$ cat src/rtl/bcd_converter.sv
// Binary to BCD converter for the decimal value display path.
// A 9-bit unsigned value (0..511) is converted with combinational shift-add-3
// (double-dabble) logic. The three BCD digits are registered once, so the
// digits follow a stable input after exactly one clock.
module bcd_converter (
    input  logic       clk,
    input  logic       reset,
    input  logic [8:0] value,
    output logic [3:0] hund,
    output logic [3:0] tens,
    output logic [3:0] ones
);

    localparam int unsigned InWidth  = 9;
    localparam int unsigned BcdWidth = 12;

    // Correct one BCD nibble ahead of a shift: codes 5..9 would overflow past 9
    // when doubled, so add 3 to make the carry land in the next digit.
    function automatic logic [3:0] add3(input logic [3:0] nib);
        return (nib >= 4'd5) ? (nib + 4'd3) : nib;
    endfunction

    logic [BcdWidth-1:0] scratch;
    logic [3:0]          hund_d;
    logic [3:0]          tens_d;
    logic [3:0]          ones_d;

    // Double-dabble core: nine correct-then-shift rounds, MSB of value first.
    // The correction only precedes each shift, so nothing is added after the last.
    always_comb begin
        scratch = '0;
        for (int i = InWidth - 1; i >= 0; i--) begin
            scratch[11:8] = add3(scratch[11:8]);
            scratch[7:4]  = add3(scratch[7:4]);
            scratch[3:0]  = add3(scratch[3:0]);
            scratch       = {scratch[BcdWidth-2:0], value[i]};
        end
        hund_d = scratch[11:8];
        tens_d = scratch[7:4];
        ones_d = scratch[3:0];
    end

    // Output digit registers; synchronous reset wins over a load.
    always_ff @(posedge clk) begin
        if (reset) begin
            hund <= 4'd0;
            tens <= 4'd0;
            ones <= 4'd0;
        end else begin
            hund <= hund_d;
            tens <= tens_d;
            ones <= ones_d;
        end
    end

endmodule

$ cat config.mk
export PLATFORM = ihp-sg13g2
export DESIGN_NAME = bcd_converter
export DESIGN_NICKNAME = d
export VERILOG_FILES = /design/src/rtl/bcd_converter.sv
export SDC_FILE = /design/constraint.sdc
export NUM_CORES = 1
export LEC_CHECK = 0
export BUFFER_PORTS_ARGS = -buffer_cell sg13g2_buf_2
export CAP_MARGIN = 20
export CORE_UTILIZATION = 50
export CTS_CLUSTER_DIAMETER = 200
export DETAILED_ROUTE_END_ITERATION = 8
export PLACE_DENSITY = 0.81
export SETUP_SLACK_MARGIN = 0.1
export SLEW_MARGIN = 20
export SYNTH_ARGS = -nofsm -noshare
export SYNTH_HDL_FRONTEND = slang
export SYNTH_SLANG_ARGS = --single-unit
$ cat constraint.sdc
create_clock -name clk -period 1.5 [get_ports clk]
set_input_delay 0.075 -clock clk [delete_from_list [all_inputs] [get_ports clk]]
set_output_delay 0.075 -clock clk [all_outputs]
set_load 0.05 [all_outputs]
==> flow_summary.yaml, run 1 <==
hold_path:
  whs_path_depth: 2
  hp-class: "primary input to flip-flop"
clock_tree:
  cts_buffer_depth: 2
  hold_buffers: 0
  cts_max_level: 1
  cts-resized-gates: 0
  cts_buffers: 3
  cts.sinks: 11
  cts_setup_buffers: 0
  cts_tree: "done"
  clk_transition_reported_paths_ns: 0.06
  clockRootBuffer: "buf_2"
sta:
  drv_fanout: 0
  max_freq_mhz: 778
  setup_tns_ns: 0
  fin_crit_ns: 1.28
  max_slew_margin: 0.907
  max_slew.worst_pin.slew_ns: 0.233
  slew_violations: 0
  setup_viol: 0
  grt_setup_unrepaired: "yes"
  fin_hold_ws_ns: 0.0329
  fin_crit_sh: 0.856
  hold_viol_final: 0
setup_path:
  cp_max_fo: 7
  path_class: "primary input to flip-flop"
  cp.depth: 9
  crit_slowest_cell: "a221oi_1"
  critPathTopFamily: "compound AO/OA/AOI/OAI gates"
  worstPathArrival_ns: 1.29
  critPathMaxStageDelay_ns: 0.20
  worstPathCellList: "buf_2 -> buf_2 -> xnor2_1 -> o21ai_1 -> a221oi_1 -> or2_1 -> nand4_1 -> mux2_1 -> a221oi_1"
  cp_data_required_time_ns: 1.51
  crit_buf_inv: 2
  cp-end-kind: "flip-flop"
  startpoint: "value[3]"
  crit_end: "ones[3]"
  cp-start-kind: "primary input"
routing:
  metal3WireLength_mm: 1.77
  via_per_inst: 6.18
  postRouteAntennaNets: 0
  vias: 1366
  first_pass_iters: 4
  wirelength_mm: 4.59
  wl_metal4_um: 267
  drt_iter0_markers: 129
  top_layer_used: "Metal4"
  drcViolationCount: 0
  wl_metal2_mm: 2.55
  wl_per_cell_um: 20.8
synthesis:
  syn_inst: 183
  synth.avg_cell_area_um2: 12.4
  synth_cell_types: 33
  syn-cell-area_um2: 2270
  ys_ff_latch: 11
  ys_warn_count: 1
  ys_seq_area_frac: 0.238
floorplanning:
  die_y_um: 102
  fp-row-count: 17
  initial_core_util: 0.529
  taps: 0
  io_pins: 23
  core-area_um2: 4290
  die_w_um: 102
  dieArea_um2: 10500
grt:
  grt_use_total: 0.0633
  grt_first_pass_wirelength_mm: 7.68
  grt_overflow: 0
  antenna_found_initial: 0
  grt_pass1_vias: 1286
  grt_max_degree: 9
placement:
  place_congestion: 0.497
  port_buffers: 21
  place_hpwl_mm: 3.86
power:
  power_frac_comb: 0.356
  leakage_nw: 119
  ir_drop_uv: 1080
  internal_power_uw: 582
  p_per_area_nw_per_um2: 327
  swShare: 0.297
  clkPwrFrac: 0.119
  sequentialPowerShare: 0.526
  switchingPower_uw: 246
finish:
  synthToLayoutAreaGrowth_pct: 11.6
  layout.nets: 233
  drive_above_1_share: 0.154
  diodes: 0
run:
  max-cap-violations: 0
outcome:
  run_status: "completed"
[Yosys cell counts]
| cell | instances | area share |
|---|---|---|
| o21ai_1 | 18 | 0.072 |
| nor2_1 | 17 | 0.054 |
| a21oi_1 | 16 | 0.064 |
| nand2_1 | 16 | 0.051 |
| dfrbpq_1 | 11 | 0.24 |
| nand3_1 | 10 | 0.040 |
| nor2b_1 | 10 | 0.040 |
| a221oi_1 | 8 | 0.051 |
| inv_1 | 8 | 0.019 |
| buf_1 | 6 | 0.019 |
| buf_4 | 5 | 0.032 |
| nand2b_1 | 5 | 0.020 |
| a22oi_1 | 4 | 0.019 |
| buf_2 | 4 | 0.016 |
| mux2_1 | 4 | 0.032 |
| nand4_1 | 4 | 0.019 |
| nor3_1 | 4 | 0.016 |
| a21o_1 | 3 | 0.017 |
| and2_1 | 3 | 0.012 |
| and3_1 | 3 | 0.017 |
| buf_8 | 3 | 0.031 |
| or2_1 | 3 | 0.012 |
| or3_1 | 3 | 0.017 |
| xnor2_1 | 3 | 0.019 |
| nand3b_1 | 2 | 0.011 |
| nor3_2 | 2 | 0.014 |
| nor4_1 | 2 | 0.0096 |
| inv_2 | 1 | 0.0032 |
| inv_4 | 1 | 0.0048 |
| mux4_1 | 1 | 0.017 |
| nor2b_2 | 1 | 0.0056 |
| tiehi | 1 | 0.0032 |
| tielo | 1 | 0.0032 |
[through the flow]
| stage | power (mW) | std cells | worst slack, ns | utilization | instance area, um2 |
|---|---|---|---|---|---|
| floorplan | 0.670 | 193 | 0.348 | - | 2340 |
| global placement | 0.723 | 217 | 0.145 | 0.583 | 2500 |
| detailed placement | 0.734 | 217 | 0.0556 | 0.583 | 2500 |
| CTS | 0.833 | 221 | 0.237 | 0.590 | 2530 |
| global route | 0.871 | 221 | 0.0990 | 0.590 | 2530 |
| finish | 0.828 | 221 | 0.215 | 0.590 | 2530 |
[power groups by stage]
stage          combinational, mW  sequential [mW]  clock (mW)
2_1_floorplan              0.180            0.490           0
5_1_grt                    0.321            0.436       0.114
3_5_place_dp               0.292            0.442           0
4_1_cts                    0.293            0.435       0.105
3_3_place_gp               0.283            0.440           0
6_report                   0.295            0.435      0.0983
[cells in the final DEF, fill, tap and decap left out, drive strengths merged]
cell type / synthesis / routed
nand4: 4 / 4
or3: 3 / 3
tiehi: 1 / 11
a21oi: 16 / 16
nor4: 2 / 2
o21ai: 18 / 18
mux2: 4 / 4
nor2: 17 / 17
and2: 3 / 3
nand3b: 2 / 2
buf: 18 / 45
dfrbpq: 11 / 11
a21o: 3 / 3
mux4: 1 / 1
a221oi: 8 / 8
nor2b: 11 / 11
tielo: 1 / 1
nand3: 10 / 10
nor3: 6 / 6
nand2: 16 / 16
xnor2: 3 / 3
or2: 3 / 3
nand2b: 5 / 5
a22oi: 4 / 4
inv: 10 / 11
and3: 3 / 3
[registers in the layout (all words and copies together), names as in the netlist]
register  flops
hund          3
ones          4
tens          4
[logic make-up after synthesis]
| group | after synthesis | synth area share |
|---|---|---|
| buffers and inverters | 28 | 0.126 |
| AND/OR/NAND/NOR | 85 | 0.339 |
| XOR/XNOR | 3 | 0.0192 |
| AO/OA/AOI/OAI | 49 | 0.223 |
| other | 2 | 0.00640 |
| multiplexers | 5 | 0.0488 |
| flip-flops | 11 | 0.238 |
[cell type report]
cell class                      instances  area (um2)
Fill cell                             252        1760
Multi-Input combinational cell        142        1430
Sequential cell                        11         539
Timing Repair Buffer                   42         381
Tie cell                               12        87.1
Inverter                               10        61.7
Clock buffer                            3        27.2
Clock inverter                          1        5.44
[per-layer routing]
layer,vias up,global-route usage
Metal1,711,-
Metal2,601,0.191
Metal4,0,0.00140
Metal3,54,0.0771
Metal5,-,0
[how the worst min path moves through the flow]
stage | start | slack [ns] | endpoint
global placement | reset | 0.21 | ones[0]
detailed placement | reset | 0.21 | ones[0]
finish | reset | 0.03 | ones[0]
global route | reset | 0.02 | ones[0]
CTS | reset | 0.02 | ones[0]
floorplan | value[0] | 0.17 | ones[0]
Power figures use the tool's default switching activity.
==> run 2: changes to the inputs <==
Settings changed: PLACE_DENSITY 0.81 to 0.84.
Clock period 1.5 ns to 1.1 ns, I/O delays scaled along.
==> run 2 against run 1 <==
Effect of this change:
- the flow now finishes with violations (negative setup slack)
- sequential power is 36% higher
- first-iteration DRC count is 12% higher
- cell count is 27% higher
- via count is 17% higher
- sequential share of layout area is 4.5 points lower
- flip-flop and latch count stayed put
- die area stayed put
- non-clock buffer count is 59 higher
- combinational power is 72% higher
- clock-buffer cell count stayed put
- clock power is 30% higher
- critical path type unchanged
==> flow_summary.yaml, run 2 (synthesized netlist as in run 1, its figures left out) <==
hold_path:
  hold_path_end: "ones[0]"
  whs_path_depth: 2
  hold_start: "reset"
  hp-class: "primary input to flip-flop"
routing:
  first_pass_iters: 4
  drt_iter0_markers: 145
  drcViolationCount: 0
  wl_metal2_mm: 2.86
  wirelength_mm: 5.15
  metal3WireLength_mm: 1.97
  wl_metal4_um: 315
  vias: 1593
  postRouteAntennaNets: 0
  wl_per_cell_um: 18.4
  via_per_inst: 5.69
  top_layer_used: "Metal4"
grt:
  grt_pass1_vias: 1546
  grt_use_total: 0.0711
  grt_max_degree: 9
  grt_first_pass_wirelength_mm: 8.83
  antenna_found_initial: 0
  grt_overflow: 0
sta:
  max_freq_mhz: 901
  max_slew.worst_pin.slew_ns: 0.216
  setup_viol: 1
  slew_violations: 0
  layout_setup_ws_ns: -0.00972
  hold_viol_final: 0
  fin_crit_ns: 1.11
  max_slew_margin: 0.914
  setup_tns_ns: -0.00972
  fin_crit_sh: 1.01
  fin_hold_ws_ns: 0.0419
  grt_setup_unrepaired: "yes"
  drv_fanout: 0
setup_path:
  critPathMaxStageDelay_ns: 0.18
  worstPathCellList: "buf_16 -> or2_1 -> buf_1 -> xnor2_1 -> o21ai_1 -> a21o_1 -> o21ai_1 -> mux2_1 -> a221oi_1"
  crit_buf_inv: 2
  cp_max_fo: 5
  cp-end-kind: "flip-flop"
  cp_data_required_time_ns: 1.12
  critPathTopFamily: "compound AO/OA/AOI/OAI gates"
  crit_path_frequent_cell: "o21ai_1"
  crit_slowest_cell: "a21o_1"
  cp-start-kind: "primary input"
  path_class: "primary input to flip-flop"
  worstPathArrival_ns: 1.13
outcome:
  run_status: "finished with violations"
  violations: "negative setup slack"
clock_tree:
  clk_transition_reported_paths_ns: 0.06
  cts_buffer_depth: 2
  cts_max_level: 1
  cts.sinks: 11
  hold_buffers: 0
  clockRootBuffer: "buf_2"
  cts_buffers: 3
  cts_tree: "done"
finish:
  layout_common_cells: "buf_1 (61), buf_2 (32), o21ai_1 (18), nand2_1 (15), nor2_1 (13)"
  synthToLayoutAreaGrowth_pct: 41.8
  diodes: 0
  layout.nets: 292
  stdcell_area_um2: 3220
  final_cell_count_no_fill: 280
  final_common_cell: "buf_1"
  reg_top3: "ones (4), tens (4), hund (3)"
  drive_above_1_share: 0.232
placement:
  port_buffers: 21
  dpl-instance-area_um2: 2910
  place_congestion: 0.489
  numPlacedInstances: 266
  place_hpwl_mm: 4.04
power:
  leakage_nw: 88.4
  ir_drop_uv: 1700
  p_per_area_nw_per_um2: 382
  total_power_mw: 1.23
floorplanning:
  die_w_um: 102
  initial_core_util: 0.529
  core-area_um2: 4290
  taps: 0
  dieArea_um2: 10500
  io_pins: 23
  die_y_um: 102
  fp-row-count: 17
run:
  max-cap-violations: 0
## run 2: final cells by class
type	instances	area, um2
Clock buffer	3	27.2
Clock inverter	1	5.44
Fill cell	213	1070
Inverter	10	63.5
Multi-Input combinational cell	142	1510
Sequential cell	11	539
Tie cell	12	87.1
Timing Repair Buffer	101	982
## run 2: power breakdown
part	internal (mW)	switching, mW	total, mW
clock	0.0569	0.0708	0.128
combinational	0.226	0.282	0.508
sequential	0.587	0.00522	0.593
total	0.870	0.358	1.23
## run 2: through the flow
step / setup WS, ns / utilization
final: -0.00972 / 0.750
after global routing: -0.0731 / 0.750
after CTS: 0.0245 / 0.737
after detailed placement: -0.218 / 0.678
after global placement: -0.158 / 0.678
after floorplan: -0.0116 / -
## run 2: worst max path at each step
stage | start | to | slack [ns] | depth (start not counted)
2_1_floorplan | value[5] | ones[2] | -0.01 | 9
3_3_place_gp | value[8] | ones[3] | -0.16 | 9
3_5_place_dp | value[3] | ones[3] | -0.22 | 10
4_1_cts | value[4] | tens[3] | 0.02 | 9
5_1_grt | value[4] | ones[3] | -0.07 | 9
6_report | value[4] | ones[3] | -0.01 | 9
## run 2: timing repair
| item | in CTS | in global routing |
|---|---|---|
| pin swaps | 14 | 14 |
| setup buffers | 8 | 2 |
| setup endpoints to repair | 8 | 8 |
| resized for setup | 18 | 11 |
## run 2: per-layer routing
layer	up-vias	track usage
Metal5	-	0
Metal4	0	0
Metal3	66	0.0894
Metal2	691	0.212
Metal1	836	-
